This design was run with modified .lib files in place of the original ASAP7 PDK's. Gate delays, capacitances and power were changed (see the excerpt below), so these are not the results of the original ASAP7. The PDK's .lef, .gds and wire RC files are unchanged.

===== src/rtl/slot_game_ctrl_pkg.sv =====
`default_nettype none
// +----------------------------------------------------------------------+
// | Package : slot_pkg                                                    |
// | Shared types and default game constants for the slot-machine game    |
// | logic and the display's credit digit decoder.                        |
// | Rev 1.0 : initial release                                            |
// +----------------------------------------------------------------------+
package slot_pkg;

  // Game phases; the SPIN_* names say which reels are still turning.
  typedef enum logic [2:0] {
    IDLE     = 3'd0,
    SPIN_ALL = 3'd1,
    SPIN_2   = 3'd2,
    SPIN_1   = 3'd3,
    EVAL     = 3'd4
  } state_t;

  typedef logic [1:0] symbol_t;
  typedef logic [9:0] credit_t;

  localparam credit_t    C_BET         = 10'd10;
  localparam credit_t    C_COIN_VALUE  = 10'd10;
  localparam credit_t    C_INIT_CREDIT = 10'd100;
  localparam credit_t    C_MAX_CREDIT  = 10'd999;
  localparam logic [7:0] C_SPIN_FRAMES    = 8'd60;
  localparam logic [7:0] C_STAGGER_FRAMES = 8'd20;
  localparam credit_t    C_PAY_TRIPLE  = 10'd50;
  localparam credit_t    C_PAY_JACKPOT = 10'd100;

  // Clamp an 11-bit intermediate balance to the display ceiling.
  function automatic credit_t sat_credit(input logic [10:0] sum, input credit_t ceiling);
    if (sum > {1'b0, ceiling}) begin
      return ceiling;
    end
    return sum[9:0];
  endfunction

endpackage
`default_nettype wire


===== src/rtl/slot_game_ctrl_btn_edge.sv =====
`default_nettype none
// +----------------------------------------------------------------------+
// | Module  : btn_edge                                                    |
// | Registered rising-edge detector for an already-synchronized button   |
// | level. One press yields one 1-cycle pulse, however long it is held.  |
// | Rev 1.0 : initial release                                            |
// +----------------------------------------------------------------------+
module btn_edge (
  input  logic clk,
  input  logic rst,
  input  logic level_i,
  output logic rise_o
);

  logic level_q;
  logic rise_q;

  // Remember the previous level and register the rise so the event is a clean flop output.
  always_ff @(posedge clk or posedge rst) begin
    if (rst) begin
      level_q <= 1'b0;
      rise_q  <= 1'b0;
    end else begin
      level_q <= level_i;
      rise_q  <= level_i & ~level_q;
    end
  end

  assign rise_o = rise_q;

endmodule
`default_nettype wire


===== src/rtl/slot_game_ctrl.sv =====
`default_nettype none
// +----------------------------------------------------------------------+
// | Module  : slot_game_ctrl                                              |
// | Slot-machine game logic: button events, spin/stop/evaluate sequence, |
// | per-frame reel advance and saturating credit balance.                |
// | Rev 1.0 : initial release                                            |
// +----------------------------------------------------------------------+
module slot_game_ctrl
  import slot_pkg::*;
#(
  parameter credit_t    BET            = C_BET,
  parameter credit_t    COIN_VALUE     = C_COIN_VALUE,
  parameter credit_t    INIT_CREDIT    = C_INIT_CREDIT,
  parameter credit_t    MAX_CREDIT     = C_MAX_CREDIT,
  parameter logic [7:0] SPIN_FRAMES    = C_SPIN_FRAMES,
  parameter logic [7:0] STAGGER_FRAMES = C_STAGGER_FRAMES,
  parameter credit_t    PAY_TRIPLE     = C_PAY_TRIPLE,
  parameter credit_t    PAY_JACKPOT    = C_PAY_JACKPOT
) (
  input  logic       clk,
  input  logic       rst,
  input  logic       frame_tick,
  input  logic       btn_coin,
  input  logic       btn_spin,
  input  logic       btn_stop,
  output logic [1:0] reel_pos0,
  output logic [1:0] reel_pos1,
  output logic [1:0] reel_pos2,
  output logic [9:0] credit,
  output logic       stop,
  output logic       spinning,
  output logic       win,
  output logic       reject
);

  logic w_coin_ev;
  logic w_spin_ev;
  logic w_stop_ev;

  btn_edge u_coin_edge (.clk(clk), .rst(rst), .level_i(btn_coin), .rise_o(w_coin_ev));
  btn_edge u_spin_edge (.clk(clk), .rst(rst), .level_i(btn_spin), .rise_o(w_spin_ev));
  btn_edge u_stop_edge (.clk(clk), .rst(rst), .level_i(btn_stop), .rise_o(w_stop_ev));

  state_t         state_q, state_d;
  logic [7:0]     fcnt_q, fcnt_d;
  symbol_t [2:0]  pos_q, pos_d;
  credit_t        credit_q, credit_d;
  logic           stop_q, stop_d;
  logic           win_q, win_d;
  logic           reject_q, reject_d;

  logic [2:0]     w_mask;
  logic [7:0]     w_limit;
  state_t         w_next_phase;
  logic           w_exit;
  logic           w_match;
  logic [10:0]    w_add;
  logic [10:0]    w_sub;
  logic [10:0]    w_sum;

  assign w_match = (pos_q[0] == pos_q[1]) && (pos_q[1] == pos_q[2]);

  // Per-phase view: which reels still turn, their frame limit, and where the phase exits to.
  always_comb begin
    w_mask       = 3'b000;
    w_limit      = STAGGER_FRAMES;
    w_next_phase = IDLE;
    case (state_q)
      SPIN_ALL: begin
        w_mask       = 3'b111;
        w_limit      = SPIN_FRAMES;
        w_next_phase = SPIN_2;
      end
      SPIN_2: begin
        w_mask       = 3'b110;
        w_next_phase = SPIN_1;
      end
      SPIN_1: begin
        w_mask       = 3'b100;
        w_next_phase = EVAL;
      end
      default: begin
        w_mask       = 3'b000;
      end
    endcase
  end

  // Next-state, reel advance and credit arithmetic; a coin is credited in every state.
  always_comb begin
    state_d  = state_q;
    fcnt_d   = fcnt_q;
    pos_d    = pos_q;
    win_d    = 1'b0;
    reject_d = 1'b0;
    w_exit   = 1'b0;
    w_add    = w_coin_ev ? {1'b0, COIN_VALUE} : 11'd0;
    w_sub    = 11'd0;

    case (state_q)
      IDLE: begin
        if (w_spin_ev) begin
          // Affordability uses the balance before any coin in this same cycle.
          if (credit_q >= BET) begin
            w_sub   = {1'b0, BET};
            fcnt_d  = 8'd0;
            state_d = SPIN_ALL;
          end else begin
            reject_d = 1'b1;
          end
        end
      end
      SPIN_ALL, SPIN_2, SPIN_1: begin
        // The tick's advance is always applied; a coincident stop still exits only one phase.
        if (frame_tick) begin
          for (int i = 0; i < 3; i++) begin
            if (w_mask[i]) begin
              pos_d[i] = pos_q[i] + 2'd1;
            end
          end
          fcnt_d = fcnt_q + 8'd1;
          if ((fcnt_q + 8'd1) == w_limit) begin
            w_exit = 1'b1;
          end
        end
        if (w_stop_ev) begin
          w_exit = 1'b1;
        end
        if (w_exit) begin
          fcnt_d  = 8'd0;
          state_d = w_next_phase;
        end
      end
      EVAL: begin
        state_d = IDLE;
        if (w_match) begin
          win_d = 1'b1;
          w_add = w_add + ((pos_q[0] == 2'd3) ? {1'b0, PAY_JACKPOT} : {1'b0, PAY_TRIPLE});
        end
      end
      default: begin
        state_d = IDLE;
      end
    endcase

    w_sum    = {1'b0, credit_q} + w_add - w_sub;
    credit_d = sat_credit(w_sum, MAX_CREDIT);
    stop_d   = (state_d == IDLE) || (state_d == EVAL);
  end

  // State and registered outputs; reset may arrive asynchronously mid-spin.
  always_ff @(posedge clk or posedge rst) begin
    if (rst) begin
      state_q  <= IDLE;
      fcnt_q   <= 8'd0;
      pos_q    <= '0;
      credit_q <= INIT_CREDIT;
      stop_q   <= 1'b1;
      win_q    <= 1'b0;
      reject_q <= 1'b0;
    end else begin
      state_q  <= state_d;
      fcnt_q   <= fcnt_d;
      pos_q    <= pos_d;
      credit_q <= credit_d;
      stop_q   <= stop_d;
      win_q    <= win_d;
      reject_q <= reject_d;
    end
  end

  assign reel_pos0 = pos_q[0];
  assign reel_pos1 = pos_q[1];
  assign reel_pos2 = pos_q[2];
  assign credit    = credit_q;
  assign stop      = stop_q;
  assign spinning  = ~stop_q;
  assign win       = win_q;
  assign reject    = reject_q;

endmodule
`default_nettype wire


===== config.mk =====
export PLATFORM = asap7
export DESIGN_NAME = slot_game_ctrl
export DESIGN_NICKNAME = d
export VERILOG_FILES = /design/src/rtl/slot_game_ctrl_pkg.sv /design/src/rtl/slot_game_ctrl_btn_edge.sv /design/src/rtl/slot_game_ctrl.sv
export SDC_FILE = /design/constraint.sdc
export NUM_CORES = 1
export LEC_CHECK = 0
export ABC_AREA = 1
export ABC_CLOCK_PERIOD_IN_PS = 470
export BUFFER_PORTS_ARGS = -buffer_cell BUFx2_ASAP7_75t_R
export CORE_ASPECT_RATIO = 0.7
export CORE_MARGIN = 2.5
export CORE_UTILIZATION = 55
export CORNER = TC
export CTS_CLUSTER_DIAMETER = 8
export DETAILED_ROUTE_END_ITERATION = 12
export HOLD_SLACK_MARGIN = 12.0
export PLACE_DENSITY_LB_ADDON = 0.2
export SLEW_MARGIN = 10
export SYNTH_ARGS = -nofsm -noshare
export SYNTH_HDL_FRONTEND = slang
export SYNTH_SLANG_ARGS = --single-unit
export TC_NLDM_LIB_FILES = /design/modified/asap7sc7p5t_AO_RVT_TT_nldm_211120.lib /design/modified/asap7sc7p5t_INVBUF_RVT_TT_nldm_220122.lib /design/modified/asap7sc7p5t_OA_RVT_TT_nldm_211120.lib /design/modified/asap7sc7p5t_SIMPLE_RVT_TT_nldm_211120.lib /design/modified/asap7sc7p5t_SEQ_RVT_TT_nldm_220123.lib

===== constraint.sdc =====
# times in ps, capacitances in fF
create_clock -name clk -period 470 [get_ports clk]
set_input_delay 70.5 -clock clk [delete_from_list [all_inputs] [get_ports clk]]
set_output_delay 70.5 -clock clk [all_outputs]
set_load 1 [all_outputs]

===== asap7_excerpts/config.mk =====
# Some lines of asap7/config.mk
# A value set with ?= is a default, which the design's own settings replace.
export DONT_USE_CELLS          = *x1p*_ASAP7* *xp*_ASAP7*
export DONT_USE_CELLS          += SDF* ICG*
export MIN_ROUTING_LAYER       ?= M2
export MIN_CLK_ROUTING_LAYER   ?= M4
export MAX_ROUTING_LAYER       ?= M7

===== asap7_excerpts/tech.lef =====
# Some lines of asap7/lef/asap7_tech_1x_201209.lef
LAYER M1
  TYPE ROUTING ;
  DIRECTION VERTICAL ;
  PITCH 0.036 ;
  WIDTH 0.018 ;
END M1
LAYER M2
  TYPE ROUTING ;
  DIRECTION HORIZONTAL ;
  WIDTH 0.018 ;
  PITCH 0.045 0.036 ;
END M2
LAYER M3
  TYPE ROUTING ;
  DIRECTION VERTICAL ;
  PITCH 0.036 ;
  WIDTH 0.018 ;
END M3
LAYER M4
  TYPE ROUTING ;
  DIRECTION HORIZONTAL ;
  PITCH 0.048 ;
  WIDTH 0.024 ;
END M4
LAYER M5
  TYPE ROUTING ;
  DIRECTION VERTICAL ;
  PITCH 0.048 ;
  WIDTH 0.024 ;
END M5
LAYER M6
  TYPE ROUTING ;
  DIRECTION HORIZONTAL ;
  PITCH 0.064 ;
  WIDTH 0.032 ;
END M6
LAYER M7
  TYPE ROUTING ;
  DIRECTION VERTICAL ;
  PITCH 0.064 ;
  WIDTH 0.032 ;
  TYPE ROUTING ;
  DIRECTION VERTICAL ;
END M7
# Some lines of asap7/lef/asap7sc7p5t_28_R_1x_220121a.lef
SITE asap7sc7p5t
  CLASS CORE ;
  SIZE 0.054 BY 0.270 ;
END asap7sc7p5t

===== asap7_excerpts/setRC.tcl =====
# Some lines of asap7/setRC.tcl
# Resistance in kohm and capacitance in fF, per um of wire. Final timing uses extracted values instead.
set_layer_rc -layer M2 -resistance 4.62311E-02 -capacitance 1.84542E-01
set_layer_rc -layer M3 -resistance 3.63251E-02 -capacitance 1.53955E-01
set_layer_rc -layer M4 -resistance 2.03083E-02 -capacitance 1.89434E-01
set_layer_rc -layer M5 -resistance 1.93005E-02 -capacitance 1.71593E-01
set_layer_rc -layer M6 -resistance 1.18619E-02 -capacitance 1.76146E-01
set_layer_rc -layer M7 -resistance 1.25311E-02 -capacitance 1.47030E-01
set_wire_rc -signal -resistance 3.23151E-02 -capacitance 1.73323E-01
set_wire_rc -clock -resistance 5.13971E-02 -capacitance 1.44549E-01

===== asap7_excerpts/modified/cells.lib =====
/* modified .lib: these are not the original PDK's values */
/* Excerpt of the modified library that the flow read. It holds, for a selection of cell families,
   the type with the most instances after synthesis of the first run. Some cells of the worst setup
   path after synthesis of the first run are included. Delay tables are given for some arcs of that
   path, cut to the rows and columns near its slews and loads. Where several tables fit an arc's
   edges, the slowest sets its delay; tables that set no delay on this path are left out. Further
   tables are examples, with their first few index points only. All files have the units and
   conditions of the first. Everything else is left out. */
/* /design/modified/asap7sc7p5t_AO_RVT_TT_nldm_211120.lib (modified) */
library (asap7sc7p5t_AO_RVT_TT_nldm_211120) {
  delay_model : table_lookup;
  capacitive_load_unit (1,ff);
  leakage_power_unit : "1pW";
  time_unit : "1ps";
  voltage_unit : "1V";
  nom_voltage : 0.7;
  lu_table_template (delay_template_7x7_x1) {
    variable_1 : input_net_transition;
    variable_2 : total_output_net_capacitance;
  }
  cell (AOI21x1_ASAP7_75t_R) {
    area : 0.11664;
    leakage_power () {
      value : 359.294;
    }
    pin (Y) {
      direction : output;
      function : "(!A1 * !B) + (!A2 * !B)";
      timing () {
        related_pin : "A1";
        timing_sense : negative_unate;
        timing_type : combinational;
        cell_rise (delay_template_7x7_x1) {
          index_1 ("5, 10, 20");
          index_2 ("0.36, 0.72, 1.44");
          values ( \
            "5.34559, 6.34529, 8.26618", \
            "6.16155, 7.15176, 9.08414", \
            "7.37899, 8.57103, 10.7184" \
          );
        }
      }
    }
    pin (A1) {
      direction : input;
      capacitance : 0.934517;
    }
    pin (A2) {
      direction : input;
      capacitance : 0.809163;
    }
    pin (B) {
      direction : input;
      capacitance : 0.952871;
    }
  }
}
/* /design/modified/asap7sc7p5t_INVBUF_RVT_TT_nldm_220122.lib (modified) */
library (asap7sc7p5t_INVBUF_RVT_TT_nldm_211120) {
  lu_table_template (delay_template_7x7_x1) {
    variable_1 : input_net_transition;
    variable_2 : total_output_net_capacitance;
  }
  cell (BUFx6f_ASAP7_75t_R) {
    area : 0.1458;
    leakage_power () {
      value : 884.028;
    }
    pin (Y) {
      direction : output;
      function : "A";
      timing () {
        related_pin : "A";
        timing_sense : positive_unate;
        timing_type : combinational;
        cell_rise (delay_template_7x7_x1) {
          index_1 ("5, 10, 20");
          index_2 ("2.88, 5.76");
          values ( \
            "7.63823, 8.89741", \
            "8.53835, 9.79493", \
            "10.2573, 11.5087" \
          );
        }
      }
    }
    pin (A) {
      direction : input;
      capacitance : 1.10664;
    }
  }
  cell (INVx1_ASAP7_75t_R) {
    area : 0.04374;
    leakage_power () {
      value : 75.2034;
    }
    pin (Y) {
      direction : output;
      function : "!A";
      timing () {
        related_pin : "A";
        timing_sense : negative_unate;
        timing_type : combinational;
        cell_fall (delay_template_7x7_x1) {
          index_1 ("20, 40, 80");
          index_2 ("1.44, 2.88");
          values ( \
            "9.09452, 12.5132", \
            "12.1194, 16.7166", \
            "16.1282, 22.5737" \
          );
        }
      }
    }
    pin (A) {
      direction : input;
      capacitance : 0.644725;
    }
  }
}
/* /design/modified/asap7sc7p5t_OA_RVT_TT_nldm_211120.lib (modified) */
library (asap7sc7p5t_OA_RVT_TT_nldm_211120) {
  lu_table_template (delay_template_7x7_x1) {
    variable_1 : input_net_transition;
    variable_2 : total_output_net_capacitance;
  }
  power_lut_template (power_template_7x7_x1) {
    variable_1 : input_transition_time;
    variable_2 : total_output_net_capacitance;
  }
  cell (OAI21x1_ASAP7_75t_R) {
    area : 0.11664;
    leakage_power () {
      value : 212.929;
    }
    pin (Y) {
      direction : output;
      function : "(!A1 * !A2) + (!B)";
      timing () {
        related_pin : "A1";
        timing_sense : negative_unate;
        timing_type : combinational;
        cell_fall (delay_template_7x7_x1) {
          index_1 ("5, 10, 20");
          index_2 ("0.72, 1.44");
          values ( \
            "4.20527, 5.38237", \
            "4.83018, 6.02228", \
            "5.75366, 7.14857" \
          );
        }
      }
      internal_power () {
        related_pin : "B";
        when : "(!A1 * A2)";
        rise_power (power_template_7x7_x1) {
          index_1 ("5, 10");
          index_2 ("0.72, 1.44");
          values ( \
            "0.326415, 0.329921", \
            "0.316908, 0.323257" \
          );
        }
      }
    }
    pin (A1) {
      direction : input;
      capacitance : 1.0679;
    }
    pin (A2) {
      direction : input;
      capacitance : 0.914397;
    }
    pin (B) {
      direction : input;
      capacitance : 1.20066;
    }
  }
}
/* /design/modified/asap7sc7p5t_SIMPLE_RVT_TT_nldm_211120.lib (modified) */
library (asap7sc7p5t_SIMPLE_RVT_TT_nldm_211120) {
  lu_table_template (delay_template_7x7_x1) {
    variable_1 : input_net_transition;
    variable_2 : total_output_net_capacitance;
  }
  power_lut_template (power_template_7x7_x1) {
    variable_1 : input_transition_time;
    variable_2 : total_output_net_capacitance;
  }
  cell (AND2x2_ASAP7_75t_R) {
    area : 0.08748;
    leakage_power () {
      value : 241.155;
    }
    pin (Y) {
      direction : output;
      function : "(A * B)";
      timing () {
        related_pin : "A";
        timing_sense : positive_unate;
        timing_type : combinational;
        cell_rise (delay_template_7x7_x1) {
          index_1 ("5, 10, 20");
          index_2 ("1.44, 2.88");
          values ( \
            "16.6784, 19.7538", \
            "17.718, 20.7842", \
            "19.6994, 22.7604" \
          );
        }
      }
    }
    pin (A) {
      direction : input;
      capacitance : 0.376994;
    }
    pin (B) {
      direction : input;
      capacitance : 0.410531;
    }
  }
  cell (FAx1_ASAP7_75t_R) {
    area : 0.20412;
    leakage_power () {
      value : 354.356;
    }
    pin (CON) {
      direction : output;
      function : "(!A * !B) + (!A * !CI) + (!B * !CI)";
      timing () {
        related_pin : "CI";
        timing_sense : negative_unate;
        timing_type : combinational;
        when : "(!A * B)";
        cell_rise (delay_template_7x7_x1) {
          index_1 ("20, 40, 80, 160");
          index_2 ("0.72, 1.44, 2.88");
          values ( \
            "17.5486, 22.0269, 30.7023", \
            "22.4069, 27.0438, 35.7232", \
            "29.2151, 35.4617, 45.7701", \
            "38.6354, 46.7804, 60.5782" \
          );
        }
      }
    }
    pin (SN) {
      direction : output;
      function : "(A * B * !CI) + (A * !B * CI) + (!A * B * CI) + (!A * !B * !CI)";
    }
    pin (A) {
      direction : input;
      capacitance : 1.40676;
    }
    pin (B) {
      direction : input;
      capacitance : 1.53747;
    }
    pin (CI) {
      direction : input;
      capacitance : 1.15073;
    }
  }
  cell (NAND2x1_ASAP7_75t_R) {
    area : 0.08748;
    leakage_power () {
      value : 201.63;
    }
    pin (Y) {
      direction : output;
      function : "(!A) + (!B)";
      internal_power () {
        related_pin : "B";
        rise_power (power_template_7x7_x1) {
          index_1 ("5, 10, 20");
          index_2 ("0.72, 1.44, 2.88");
          values ( \
            "0.205529, 0.213704, 0.220326", \
            "0.197443, 0.203849, 0.211258", \
            "0.189444, 0.194318, 0.201701" \
          );
        }
      }
    }
    pin (A) {
      direction : input;
      capacitance : 0.92087;
    }
    pin (B) {
      direction : input;
      capacitance : 0.921008;
    }
  }
  cell (NAND3x1_ASAP7_75t_R) {
    area : 0.16038;
    pin (Y) {
      direction : output;
      function : "(!A) + (!B) + (!C)";
      timing () {
        related_pin : "A";
        timing_sense : negative_unate;
        timing_type : combinational;
        cell_rise (delay_template_7x7_x1) {
          index_1 ("5, 10, 20");
          index_2 ("0.72, 1.44, 2.88");
          values ( \
            "5.34581, 7.1016, 10.3759", \
            "6.24707, 8.0129, 11.2961", \
            "8.09232, 9.92294, 13.158" \
          );
        }
      }
    }
    pin (A) {
      direction : input;
      capacitance : 1.20303;
    }
    pin (B) {
      direction : input;
      capacitance : 1.17211;
    }
    pin (C) {
      direction : input;
      capacitance : 1.12344;
    }
  }
  cell (NOR2x1_ASAP7_75t_R) {
    area : 0.08748;
    leakage_power () {
      value : 149.354;
    }
    pin (Y) {
      direction : output;
      function : "(!A * !B)";
      timing () {
        related_pin : "B";
        timing_sense : negative_unate;
        timing_type : combinational;
        cell_rise (delay_template_7x7_x1) {
          index_1 ("5, 10, 20");
          index_2 ("1.44, 2.88");
          values ( \
            "6.69774, 10.1206", \
            "7.63764, 11.0234", \
            "9.49512, 12.9738" \
          );
        }
      }
    }
    pin (A) {
      direction : input;
      capacitance : 1.08147;
    }
    pin (B) {
      direction : input;
      capacitance : 1.09855;
    }
  }
  cell (OR3x1_ASAP7_75t_R) {
    area : 0.08748;
    leakage_power () {
      value : 262.772;
    }
    pin (Y) {
      direction : output;
      function : "(A) + (B) + (C)";
      timing () {
        related_pin : "A";
        timing_sense : positive_unate;
        timing_type : combinational;
        cell_rise (delay_template_7x7_x1) {
          index_1 ("5, 10, 20");
          index_2 ("0.72, 1.44, 2.88");
          values ( \
            "8.51501, 10.4736, 14.1956", \
            "9.58746, 11.5423, 15.2703", \
            "11.4275, 13.3871, 17.1191" \
          );
        }
      }
    }
    pin (A) {
      direction : input;
      capacitance : 0.490952;
    }
    pin (B) {
      direction : input;
      capacitance : 0.459041;
    }
    pin (C) {
      direction : input;
      capacitance : 0.459279;
    }
  }
  cell (TIEHIx1_ASAP7_75t_R) {
    area : 0.04374;
    leakage_power () {
      value : 2.54282;
    }
    pin (H) {
      direction : output;
      function : "1";
    }
  }
  cell (XNOR2x2_ASAP7_75t_R) {
    area : 0.16038;
    pin (Y) {
      direction : output;
      function : "(A * B) + (!A * !B)";
      timing () {
        related_pin : "B";
        timing_sense : negative_unate;
        timing_type : combinational;
        when : "!A";
        cell_fall (delay_template_7x7_x1) {
          index_1 ("5, 10");
          index_2 ("1.44, 2.88, 5.76");
          values ( \
            "30.3753, 33.6276, 38.9153", \
            "31.6957, 34.9179, 40.2104" \
          );
        }
      }
    }
    pin (A) {
      direction : input;
      capacitance : 0.81703;
    }
    pin (B) {
      direction : input;
      capacitance : 0.789892;
    }
  }
  cell (XOR2x2_ASAP7_75t_R) {
    area : 0.16038;
    leakage_power () {
      value : 402.016;
    }
    pin (Y) {
      direction : output;
      function : "(A * !B) + (!A * B)";
    }
    pin (A) {
      direction : input;
      capacitance : 0.773503;
    }
    pin (B) {
      direction : input;
      capacitance : 0.816506;
    }
  }
}
/* /design/modified/asap7sc7p5t_SEQ_RVT_TT_nldm_220123.lib (modified) */
library (asap7sc7p5t_SEQ_RVT_TT_nldm_220123) {
  lu_table_template (delay_template_7x7) {
    variable_1 : input_net_transition;
    variable_2 : total_output_net_capacitance;
  }
  power_lut_template (passive_power_template_7x1) {
    variable_1 : input_transition_time;
  }
  cell (DFFASRHQNx1_ASAP7_75t_R) {
    area : 0.37908;
    leakage_power () {
      value : 487.658;
    }
    pin (QN) {
      direction : output;
      function : "IQN";
      timing () {
        related_pin : "CLK";
        timing_sense : non_unate;
        timing_type : rising_edge;
        cell_fall (delay_template_7x7) {
          index_1 ("5, 10");
          index_2 ("1.44, 2.88, 5.76");
          values ( \
            "54.0637, 62.511, 75.0001", \
            "55.6678, 64.1192, 76.6083" \
          );
        }
      }
    }
    pin (CLK) {
      direction : input;
      capacitance : 0.467528;
      internal_power () {
        when : "(!D * !RESETN * !SETN * !QN)";
        rise_power (passive_power_template_7x1) {
          index_1 ("5, 10");
          values ( \
            "0.253663, 0.250903" \
          );
        }
      }
    }
    pin (D) {
      direction : input;
      capacitance : 0.567296;
    }
    pin (RESETN) {
      direction : input;
      capacitance : 0.747188;
    }
    pin (SETN) {
      direction : input;
      capacitance : 1.09024;
    }
    ff (IQN,IQNN) {
      clear : "!SETN";
      clocked_on : "CLK";
      next_state : "!D";
      preset : "!RESETN";
    }
  }
}

(results with the modified .lib)
Use of the excerpt's cells after synthesis of the first run
Cells by type
  NAND2x1: count 62, total area 5.424 um2
  INVx1: count 53, total area 2.318 um2
  DFFASRHQNx1: count 36, total area 13.647 um2
  NOR2x1: count 29, total area 2.537 um2
  OAI21x1: count 28, total area 3.266 um2
  NAND3x1: count 19, total area 3.047 um2
  AOI21x1: count 19, total area 2.216 um2
  XOR2x2: count 14, total area 2.245 um2
  FAx1: count 3, total area 0.612 um2
  AND2x2: count 3, total area 0.262 um2
  OR3x1: count 3, total area 0.262 um2
  XNOR2x2: count 2, total area 0.321 um2
  BUFx6f: count 2, total area 0.292 um2
  TIEHIx1: count 1, total area 0.044 um2
  types not in the excerpt (17): count 50, total area 6.138 um2
  total: count 324, total area 42.632 um2

Worst setup path after synthesis of the first run, arc by arc
OpenSTA, ideal clock, no wires.
Start of the path
  kind: flip-flop to flip-flop
  launch clock arrival: 0.0 ps
Arcs
  DFFASRHQNx1: pins CLK->QN, edges rise->fall, input transition 0.0 ps, fanout 5, load capacitance 5.37 fF, cell delay 71.7 ps
  NAND2x1: pins B->Y, edges fall->rise, input transition 50.2 ps, fanout 1, load capacitance 0.92 fF, cell delay 11.5 ps
  NAND2x1: pins B->Y, edges rise->fall, input transition 12.3 ps, fanout 1, load capacitance 2.11 fF, cell delay 7.1 ps
  NAND3x2: pins C->Y, edges fall->rise, input transition 10.8 ps, fanout 3, load capacitance 4.55 fF, cell delay 12.7 ps
  NOR2x2: pins B->Y, edges rise->fall, input transition 18.3 ps, fanout 9, load capacitance 8.55 fF, cell delay 14.4 ps
  NAND2x1: pins B->Y, edges fall->rise, input transition 20.8 ps, fanout 1, load capacitance 0.79 fF, cell delay 7.6 ps
  XNOR2x2: pins B->Y, edges rise->fall, input transition 8.0 ps, fanout 1, load capacitance 1.15 fF, cell delay 30.5 ps
  FAx1: pins CI->SN, edges fall->fall, input transition 10.1 ps, fanout 4, load capacitance 3.85 fF, cell delay 73.9 ps
  FAx1: pins CI->CON, edges fall->rise, input transition 61.5 ps, fanout 2, load capacitance 1.71 fF, cell delay 33.4 ps
  INVx1: pins A->Y, edges rise->fall, input transition 45.3 ps, fanout 2, load capacitance 1.74 fF, cell delay 13.7 ps
  XOR2x2: pins B->Y, edges fall->rise, input transition 15.1 ps, fanout 2, load capacitance 1.71 fF, cell delay 32.7 ps
  OAI21x1: pins A1->Y, edges rise->fall, input transition 12.3 ps, fanout 1, load capacitance 1.10 fF, cell delay 5.7 ps
  NOR2x1: pins B->Y, edges fall->rise, input transition 7.4 ps, fanout 2, load capacitance 2.86 fF, cell delay 10.5 ps
  NAND3x2: pins C->Y, edges rise->fall, input transition 17.4 ps, fanout 7, load capacitance 8.42 fF, cell delay 12.0 ps
  NAND3x1: pins A->Y, edges fall->rise, input transition 18.1 ps, fanout 1, load capacitance 0.57 fF, cell delay 7.4 ps
End of the path
  arrival: 344.8 ps
  data required time: 448.5 ps
  path slack: 103.7 ps

(results with the modified .lib)
==> results of run 1 <==
==> cell families after synthesis <==
family,count (synthesis),synth area share
xor+xnor,16,0.06019
simple gates,139,0.3533
buf+inv,69,0.08995
other cells,1,0.001026
flops,36,0.3201
fa+ha+maj,3,0.01436
compound gates,60,0.1611
==> worst max-delay path by stage <==
stage / start / end / slack [ps]
2_1_floorplan: reel_pos0[1] / credit[1] / 104
3_3_place_gp: reel_pos0[0] / credit[1] / 59
3_5_place_dp: reel_pos0[0] / credit[1] / 50
4_1_cts: reel_pos0[0] / credit[1] / 46
5_1_grt: reel_pos0[0] / credit[1] / 30
6_report: reel_pos0[0] / credit[1] / 47
==> per-stage QoR <==
stage / setup WS, ps / util / instances
finish: 47.24 / 0.6412 / 437
global route: 30.17 / 0.6412 / 437
CTS: 46.08 / 0.6412 / 437
detailed placement: 49.54 / 0.6332 / 429
global placement: 59.42 / 0.6332 / 429
floorplan: 103.7 / - / 359
==> sequential cells by signal, indices dropped and copies added, names as in the netlist <==
register	cells
credit	10
fcnt_q	8
state_q	3
reel_pos0	2
reel_pos1	2
reel_pos2	2
reject	1
stop	1
u_coin_edge.level_q	1
u_coin_edge.rise_o	1
u_spin_edge.level_q	1
u_spin_edge.rise_o	1
u_stop_edge.level_q	1
u_stop_edge.rise_o	1
win	1
==> area by class of cell <==
| cell class | count | area [um2] | area share |
|---|---|---|---|
| clock buffers | 5 | 0.3645 | 0.007730 |
| clock inverters | 3 | 0.2187 | 0.004638 |
| inverters | 62 | 2.901 | 0.06153 |
| multi-input cells | 218 | 25.11 | 0.5325 |
| flip-flops and latches | 36 | 13.65 | 0.2894 |
| well taps | 52 | 1.516 | 0.03216 |
| tie cells | 36 | 1.575 | 0.03340 |
| repair buffers | 25 | 1.823 | 0.03865 |
==> metal layers <==
metal  up-vias  global-route usage  share of wire
M1        1078                   -              -
M2        1513              0.1267           0.45
M3         149             0.07927           0.41
M4          10             0.02311           0.12
M5           0            0.005957          0.013
M6           0                   0              0
M7           -                   0              0
==> synthesized netlist by cell type (2+ instances only) <==
library cell / n / area [um2]
INVx2_ASAP7_75t_R: 5 / 0.2916
NOR3x1_ASAP7_75t_R: 2 / 0.3208
INVx1_ASAP7_75t_R: 53 / 2.318
XNOR2x2_ASAP7_75t_R: 2 / 0.3208
BUFx4f_ASAP7_75t_R: 2 / 0.2333
BUFx2_ASAP7_75t_R: 2 / 0.1458
XOR2x2_ASAP7_75t_R: 14 / 2.245
NOR2x2_ASAP7_75t_R: 4 / 0.5832
INVx3_ASAP7_75t_R: 4 / 0.2916
NAND2x2_ASAP7_75t_R: 7 / 1.021
AND2x2_ASAP7_75t_R: 3 / 0.2624
FAx1_ASAP7_75t_R: 3 / 0.6124
NAND3x1_ASAP7_75t_R: 19 / 3.047
OAI21x1_ASAP7_75t_R: 28 / 3.266
BUFx6f_ASAP7_75t_R: 2 / 0.2916
NAND3x2_ASAP7_75t_R: 3 / 0.8748
NAND2x1_ASAP7_75t_R: 62 / 5.424
AOI21x1_ASAP7_75t_R: 19 / 2.216
DFFASRHQNx1_ASAP7_75t_R: 36 / 13.65
NOR2x1_ASAP7_75t_R: 29 / 2.537
AND3x1_ASAP7_75t_R: 3 / 0.2624
AO21x1_ASAP7_75t_R: 8 / 0.6998
OR3x1_ASAP7_75t_R: 3 / 0.2624
OAI22x1_ASAP7_75t_R: 4 / 0.5832
==> power by group <==
part	switching (mW)	internal [mW]	total [mW]
clock network	0.0330	0.0171	0.0501
logic	0.360	0.282	0.642
registers	0.0484	0.117	0.166
total	0.441	0.417	0.858
==> run summary, run 1 <==
The flow ran to the end, and the final reports show no timing, DRC or antenna violations. 26 I/O pins were placed. After clock tree synthesis, the setup repair step added 0 buffers. The tools report the count of final hold-check violations as 0. STA classifies the critical path endpoint as a flop. For this run, the post-layout net count is 393. The worst reg2reg path depth works out to 14.

The die covers 191.9 um2. Hold repair after CTS inserted 0 buffers. The first-pass detailed-route iteration total was 3. For the number of failing setup endpoints in the final timing report, the log shows 0. In the final routing, the length of wire on M2 measures 343 um. The number of global-route vias before repair is 2428. Each instance of the synthesized netlist takes up on average 0.1316 um2.

Clock-pin slew was measured on the worst setup and hold paths at 21 ps. Dividing the detail-routed via count by the number of cells gives 6.293. The number of I/O port buffers came out at 25. In the final timing run, aggregate negative setup slack is 0 ps. The worst hold path terminates at u_stop_edge.level_q. The floorplan step set the die height to 12.37 um. In this run the number of cells on the critical path is 14.

The tools report the source of the worst hold timing path as btn_stop. The ratio of cells with drive above 1 in the final layout is 0.2000. The most used flip-flop cell after synthesis is DFFASRHQNx1_ASAP7_75t_R. The post-cts resize count was 0; the post-route clock skew was 3.135 ps. The cell family with the largest share of critical-path delay is adder cells.

The data required time at the worst endpoint is 479 ps, and the number of max-cap violations is 0. The tools report the global-route wire length before repair as 1231 um. The library cell used most frequently in the layout, excluding fill and tap cells, is NAND2x1_ASAP7_75t_R.

The detailed router placed 2750 vias in this run. The worst path in the final design needs a cycle of 422.8 ps, including I/O delays and setup. After detailed placement, the total cell area comes to 46.57 um2. The cell leakage power was 54.31 nW. The worst setup path is launched from a flop. After detailed routing, the M3 layer carries 309 um of wire. The signal on the critical path passes through NAND3x2, INVx3, NOR2x2, NOR2x2, NAND2x1, XNOR2x2, FAx1, FAx1, INVx1, XOR2x2, OAI21x1, NOR2x1, NAND3x2, NAND3x1. The synthesized design contains 36 register bits. Counting the buffers created by CTS gives 5.

After global routing the overflow that remains totals 0. The worst hold path cell count works out to 1. In the routed design, unresolved DRC markers number 0. The effective utilization at floorplan is 0.5797, and the sequential share of the synthesized area is 0.3201.

The x dimension of the die works out to 15.52 um. The headroom to the max-slew limit is 0.3199. The tools report the critical register-to-register path startpoint as reel_pos0[0]. The proportion of register bits with asynchronous set or reset after synthesis was 1.000; the overall power of the completed layout was 0.8581 mW. The max-slew violation count was 0; the distinct cell type count after synthesis was 31.

The count of H-tree levels built during CTS is 2. In the layout the commonest cells are 62 x NAND2x1_ASAP7_75t_R, 53 x INVx1_ASAP7_75t_R, 36 x DFFASRHQNx1_ASAP7_75t_R, 36 x TIEHIx1_ASAP7_75t_R, 30 x BUFx2_ASAP7_75t_R. The cell count after synthesis was 324; the number of buffers between clock root and the deepest sink was 2. Setup repair after global routing left no endpoint under its margin.

After synthesis the cells add up to 42.63 um2. Fill cells in the final layout number 420. The tools report the worst hold slack after final layout as 37.09 ps. The tree is rooted in a BUFx2_ASAP7_75t_R. The floorplan core area was 73.54 um2; the areal power density over the cells was 18200 nW/um2. TritonCTS built the clock tree. The placer congestion estimate is 0.6009. Detailed placement finished with a half-perimeter wire length of 638 um. The synthesis-to-layout area growth is 10.60%, and the total inserted antenna cells is 0.

VDD sags by at most 5.477 mV. In this run the register-to-register setup slack is 47 ps. The final antenna-violating net count was 0; the top fanout value on the critical path was 9. The arrival time of the worst setup path is 432 ps. The run gives 27 ps as the clock latency reported for the late side of the worst-skew pair. The floorplan has 26 rows.

For the count of yosys warnings during synthesis, the log shows 1. Wires add up to 757 um. The number of buffers and inverters on the critical path is 2. End of the worst register-to-register path: credit[1].

The total track usage is 0.04821. The first routing iteration left 74 violations. Entering global routing, the biggest net connects 37 pins.

The worst hold path belongs to the class in2reg. The measured slew at the worst slew-check pin was 217.6 ps; the post-detailed-route wirelength per cell was 1.732 um. The finished cells cover 47.15 um2. Maximum single-stage delay on the critical path: 94 ps. Based on the critical path, the design can be clocked at up to 2365 MHz.

The TritonCTS sink count was 36. After detailed routing, the M4 layer carries 93 um of wire. The period utilization works out to 0.8995. On the critical path, the stage with the largest delay is an instance of DFFASRHQNx1_ASAP7_75t_R. The critical path in this run is classified as reg2reg.
No activity file was read; power rests on OpenSTA's default activity.
==> run 2, diff against run 1 <==
- CTS_BUF_LIST: default -> BUFx4_ASAP7_75t_R
(results with the modified .lib)
==> run summary, run 2 (synthesized netlist as in run 1, its figures left out) <==
The run gives 5 as the TritonCTS buffer count. Setup violations remaining at the end of the flow were counted as 0. The die area was 191.9 um2. After clock tree synthesis, the clock-pin slew on the worst setup and hold paths is 14 ps. In this run the power spent charging and discharging nets is 0.4410 mW.

The logs give 0.3158 for the headroom to the max-slew limit and 480 ps for the data required time at the worst endpoint. For this run the aggregate overflow at the end of global routing stands at 0. The number of hold buffers added after CTS was 0. The repair_antennas step left the layout with diodes totalling 0.

Dividing the detail-routed wire length by the instance count gives 1.732 um. In the final design database the tool counted 393 nets. The number of I/O port buffers is 25, and the total routed wirelength is 757 um. The relative contribution of sequential cells to total power is 0.191. The most frequent standard cell in the layout excluding fill and tap cells was NAND2x1_ASAP7_75t_R. Entering global routing, the biggest net connects 37 pins. Clock latency on the worst-skew pair, taken at its later pin, is 29 ps. Post-CTS repair changed the size of 0 cells. The register with the most flip-flops in the layout has 10 of them.

The ratio of cells with drive above 1 in the final layout is 0.2000. The tools report the max-slew violation count as 0. The nature of the critical path endpoint was a flop. In the layout the commonest cells are 62 x NAND2x1_ASAP7_75t_R, 53 x INVx1_ASAP7_75t_R, 36 x DFFASRHQNx1_ASAP7_75t_R, 36 x TIEHIx1_ASAP7_75t_R, 29 x NOR2x1_ASAP7_75t_R. The detailed router finished its first iteration with 54 violations. The count of final hold-check violations came out at 0. Setup repair after global routing left no endpoint under its margin. The endpoint identified for the worst register-to-register timing path is credit[1]. The tools report the number of global-route vias before repair as 2438. The flow ran to the end, and the final reports show no timing, DRC or antenna violations.

The x dimension of the die was 15.52 um; the top-level port count was 26. The number of max-cap violations was 0; the setup slack of the worst register-to-register path was 50 ps. The run gives 0.6009 as the placer congestion estimate. The routed via count is 2768, and the total track usage is 0.04814.

The tools report the setup total negative slack as 0 ps. The global-route wire length before repair was 1229 um; the count of H-tree levels built during CTS was 2. The sequential cells in the finished layout cover a total of 13.65 um2. The number of standard-cell rows in the floorplan is 26, and the remaining design rule violation count is 0.

The number of post-CTS setup repair buffers is 0. The run gives 0.5797 as the effective utilization at floorplan. The critical register-to-register path startpoint is reel_pos0[0]. Dividing total power by cell area gives a power density of 18380 nW/um2. In this run the worst path has a maximum fanout of 9. The tools report the floorplan core area as 73.54 um2. Type of origin of the critical path: a flop. The die height came out at 12.37 um. Counting the fill cells in the layout gives 422. Clock tree synthesis found a total of 36 sinks.

Compared with the post-synthesis result, the final layout area differs by 10.94%. TritonCTS built the clock tree. The internal power of the cells totals 0.4283 mW.

The via-per-instance ratio is 6.334, and the number of buffers between clock root and the deepest sink is 2. The run gives 431 ps as the arrival time of the worst setup path. Based on the critical path, the design can be clocked at up to 2379 MHz. The path with the worst hold slack has its endpoint at u_stop_edge.level_q. Summing internal, switching and leakage power gives 0.8694 mW. The worst reg2reg path depth is 14.

Clock tree synthesis selected as its root buffer the cell BUFx4_ASAP7_75t_R. The worst hold path begins at btn_stop. The run gives 0.070 as the portion of total power attributed to the clock network. Summed over all nets, the half-perimeter wirelength after detailed placement is 638 um.

The clock arrives with 2.585 ps of skew. The area of the multi-input gates was 25.11 um2. The kind of critical path was reg2reg. For this run, the detailed router's first-pass iteration total came to 2.

In this run the remaining antenna-violating nets after routing total 0. The period utilization works out to 0.8945. The worst supply voltage drop on vdd was 5.743 mV. The worst hold path belongs to the class in2reg.

The tools report the worst hold slack after final layout as 37.16 ps. For the pin with the worst max-slew slack, the measured transition is 218.9 ps. The run gives 0.738 as the proportion of power drawn by combinational gates.

The worst hold path cell count came out at 1. The switching part of the total power is 0.5073. The cell leakage power was 54.86 nW; the final period demand of the worst path was 420.4 ps.
run 2: final cells by class:
type	count	area share
Inverter	62	0.06134
Tie cell	36	0.03329
Clock inverter	3	0.004624
Sequential cell	36	0.2885
Clock buffer	5	0.01079
Tap cell	52	0.03206
Timing Repair Buffer	25	0.03853
Multi-Input combinational cell	218	0.5308
run 2: worst max path at each step:
stage	cells after the start	slack, ps	start	end
after floorplan	14	104	reel_pos0[1]	credit[1]
after global placement	14	59	reel_pos0[0]	credit[1]
after detailed placement	14	50	reel_pos0[0]	credit[1]
after CTS	14	52	reel_pos0[0]	credit[1]
after global routing	14	38	reel_pos0[0]	credit[1]
final	14	50	reel_pos0[0]	credit[1]
run 2: routing by layer:
metal | up-vias | wire (um) | share of wire | GRT usage
M6 | 0 | 0 | 0 | 0
M7 | - | 0 | 0 | 0
M2 | 1526 | 344 | 0.45 | 0.1254
M3 | 147 | 306 | 0.40 | 0.07880
M1 | 1078 | - | - | -
M5 | 0 | 12 | 0.016 | 0.007234
M4 | 17 | 93 | 0.12 | 0.02351
run 2: stage by stage:
stage	area (um2)	std cells	setup slack, ps	util
after floorplan	44.16	359	103.7	-
after global placement	46.57	429	59.42	0.6332
after detailed placement	46.57	429	49.54	0.6332
after CTS	47.30	437	52.32	0.6431
after global routing	47.30	437	37.86	0.6431
final	47.30	437	49.59	0.6431
run 2: power by group through the flow:
stage / Clock (mW) / Combinational, mW / Sequential, mW
floorplan: 0 / 0.602 / 0.144
global placement: 0 / 0.636 / 0.167
detailed placement: 0 / 0.641 / 0.168
CTS: 0.0615 / 0.644 / 0.166
global route: 0.0642 / 0.670 / 0.169
finish: 0.0610 / 0.642 / 0.166
run 2: critical path, cell delays in order, from the launching register on:
cell and delay (ps):
DFFASRHQNx1_ASAP7_75t_R 92, NAND3x2_ASAP7_75t_R 24, INVx3_ASAP7_75t_R 7, NOR2x2_ASAP7_75t_R 9
NOR2x2_ASAP7_75t_R 15, NAND2x1_ASAP7_75t_R 8, XNOR2x2_ASAP7_75t_R 32, FAx1_ASAP7_75t_R 82
FAx1_ASAP7_75t_R 43, INVx1_ASAP7_75t_R 15, XOR2x2_ASAP7_75t_R 34, OAI21x1_ASAP7_75t_R 6
NOR2x1_ASAP7_75t_R 11, NAND3x2_ASAP7_75t_R 13, NAND3x1_ASAP7_75t_R 8
==> run 3, diff against run 2 <==
- ABC_AREA: 1 -> default
(results with the modified .lib)
==> run summary, run 3 <==
For this design the static power due to leakage is 55.19 nW. The number of global-route vias before repair came out at 2432. For the worst setup path, the data required time is 482 ps. Synthesis handed over a netlist of 295 instances. In the final design database the tool counted 354 nets. The remaining design rule violation count is 0. The most used flip-flop cell after synthesis is DFFASRHQNx1_ASAP7_75t_R.

Most frequent standard cell in the layout excluding fill and tap cells: INVx1_ASAP7_75t_R. Synthesis-to-layout area growth: 10.39%. Including well taps, the total number of placed cells is 388. The logs give 29 ps for the clock latency reported for the late side of the worst-skew pair and 2.275 ps for the post-route clock skew. The tools report the max-slew violation count as 0.

The logs give 2814 for the routed via count and 94 for the detailed router's first-iteration violation count. The cell taking the most area after synthesis is DFFASRHQNx1_ASAP7_75t_R. For the number of standard-cell rows in the floorplan, the log shows 25. Setup repair after global routing left no endpoint under its margin. STA classifies the critical path endpoint as a flop. The period utilization was 0.9327; the via-per-instance ratio was 7.106.

The die area was 185.5 um2; the total routed wirelength was 763 um. The flow ran to the end, and the final reports show no timing, DRC or antenna violations. For the total track usage, the log shows 0.04970. The synthesized netlist occupies a cell area of 40.42 um2. Number of post-CTS setup repair buffers: 0. The count of nets left with antenna violations once routing finished came out at 0. The areal power density over the cells works out to 20570 nW/um2.

The logs give 0.6099 for the headroom to the max-slew limit and 396 for the final cell count without fillers. The x dimension of the die came out at 15.25 um. The run gives 4 as the first-pass detailed-route iteration total. The proportion of register bits with asynchronous set or reset after synthesis is 1.000. The top-level port count came out at 26. Setup violations remaining at the end of the flow were counted as 0.

The run gives 1 as the count of yosys warnings during synthesis. The worst setup path is of the reg2reg kind. The tree is rooted in a BUFx4_ASAP7_75t_R.

Dominant cell by count in the synthesized netlist: INVx1_ASAP7_75t_R. Clock-pin slew was measured on the worst setup and hold paths at 13 ps. The number of max-cap violations is 0. The global-route wire length before repair was 1226 um.

The path class of the lowest-slack min-delay path was in2reg. The leftover overflow at the end of global routing was 0; the detailed placement HPWL was 590.5 um. The M3 wire length was 328 um; the average cell area after synthesis was 0.1370 um2. The sequential share of the synthesized area is 0.3377, and the number of hold buffers added after cts is 0.

The effective utilization at floorplan came out at 0.5867. Fraction of synthesized cell area taken by the top area cell type: 0.3377. The count of buffers added on input and output ports is 25. 0 antenna diodes ended up in the layout. The region available for standard cell placement spans 68.89 um2. The longest clock path from root to sink contains 2 buffers. The final period demand of the worst path works out to 438.4 ps. The commonest cells after synthesis are 40 x INVx1_ASAP7_75t_R, 36 x DFFASRHQNx1_ASAP7_75t_R, 18 x BUFx2_ASAP7_75t_R, 18 x OR2x2_ASAP7_75t_R, 18 x XNOR2x2_ASAP7_75t_R.

The run gives 5.544 mV as the worst supply voltage drop on vdd. The library cells used most frequently in the layout, excluding fill and tap cells, are 40 x INVx1_ASAP7_75t_R, 36 x DFFASRHQNx1_ASAP7_75t_R, 36 x TIEHIx1_ASAP7_75t_R. The netlist uses 39 different library cells.

In this run, CTS created clock tree buffers numbering 5. Counting flops and latches in the post-synthesis netlist gives 36. The highest layer touched by signal routing is M5.

Summed over all nets, wire length on M4 after detailed routing comes to 94 um. CTS saw 36 sinks. The tools report the routed length on M2 as 326 um. The register with the most flip-flops in the layout has 10 of them.

The top fanout value on the critical path is 11. The timing-limited maximum frequency is 2281 MHz, and the largest net degree at the start of global routing is 37. The worst setup path is launched from a flop. Yosys attributes the largest share of cell area to DFFASRHQNx1_ASAP7_75t_R 34%, XNOR2x2_ASAP7_75t_R 7.1%, INVx1_ASAP7_75t_R 4.3%. The post-cts resize count is 0. For the worst setup path, the data arrival time is 451 ps. The congestion estimate from routability-driven global placement came to 0.5711. After detailed routing, the average wire length per cell comes to 1.927 um. The count of final hold-check violations was 0.

The ratio of cells with drive above 1 in the final layout is 0.3353, and the die height is 12.17 um. The logs give 0 ps for the setup total negative slack and 2 for the count of H-tree levels built during CTS. The measured slew at the worst slew-check pin came out at 124.8 ps.

TritonCTS built the clock tree.
[run 3: cell types whose count changed after synthesis, sizes merged, moves of 8 or more]
cell,before,now
XNOR2,2,19
NOR2,33,11
BUF,7,22
AND3,3,11
AOI21,19,6
XOR2,14,5
OR2,0,18
NAND3,22,6
OA211,0,8
NAND2,69,11
OAI21,28,9
INV,62,41
OR3,3,13
[run 3: report_power, final]
part	leakage [nW]	total (mW)	internal, mW	switching (mW)
Clock	1.63	0.0613	0.0278	0.0335
Combinational	43.3	0.693	0.421	0.272
Sequential	10.3	0.163	0.124	0.0395
[run 3: kinds of logic after synthesis]
kind of cell	Yosys count	synth area share
AO/OA/AOI/OAI	68	0.2179
XOR/XNOR	24	0.09560
buffers and inverters	63	0.08874
other	1	0.001082
AND/OR/NAND/NOR	100	0.2439
adder cells (fa/ha/maj)	3	0.01515
flip-flops	36	0.3377
[run 3: layout make-up]
type                       instances  area (um2)
clock buffer                       5      0.5103
clock inverter                     3      0.2187
fill                             377       24.28
inverter                          41       1.808
multi-input combinational        195       23.14
sequential                        36       13.65
tap                               50       1.458
tie                               36       1.575
timing repair buffer              30       2.260
[run 3: routing by layer]
layer	track usage	up-vias
M6	0	0
M7	0	-
M2	0.1337	1568
M1	-	1064
M5	0.007998	0
M3	0.08137	164
M4	0.02038	18
[run 3: path summary, 6_finish.rpt]
check	slack (ps)	depth (start not counted)	start	endpoint
worst max-delay path	32	11	reel_pos0[1]	credit[2]
worst min-delay path	37	1	btn_stop	u_stop_edge.level_q
worst max register to register	32	11	reel_pos0[1]	credit[2]
worst min register to register	49	1	fcnt_q[7]	fcnt_q[7]
max in group asynchronous	377	3	rst	stop
min in group asynchronous	50	3	rst	u_spin_edge.level_q
[run 3: per-stage QoR]
stage / util / worst slack, ps / power (mW) / hold WS [ps] / instance area (um2)
after floorplan: - / 83.55 / 0.8223 / 48.14 / 41.95
after global placement: 0.6370 / 45.13 / 0.8510 / 49.26 / 43.89
after detailed placement: 0.6370 / 37.25 / 0.8550 / 49.86 / 43.89
after CTS: 0.6476 / 32.74 / 0.9184 / 37.18 / 44.61
after global routing: 0.6476 / 18.43 / 0.9508 / 36.15 / 44.61
final: 0.6476 / 31.61 / 0.9177 / 37.00 / 44.61
[run 3: worst max-delay path: stages (launching register included)]
cell and delay, ps:
DFFASRHQNx1_ASAP7_75t_R 80, NAND3x1_ASAP7_75t_R 20, AOI211x1_ASAP7_75t_R 37, NAND2x1_ASAP7_75t_R 16
XNOR2x2_ASAP7_75t_R 33, FAx1_ASAP7_75t_R 73, FAx1_ASAP7_75t_R 38, XNOR2x2_ASAP7_75t_R 37
XNOR2x2_ASAP7_75t_R 28, NAND3x1_ASAP7_75t_R 8, AND5x2_ASAP7_75t_R 35, AO31x2_ASAP7_75t_R 14
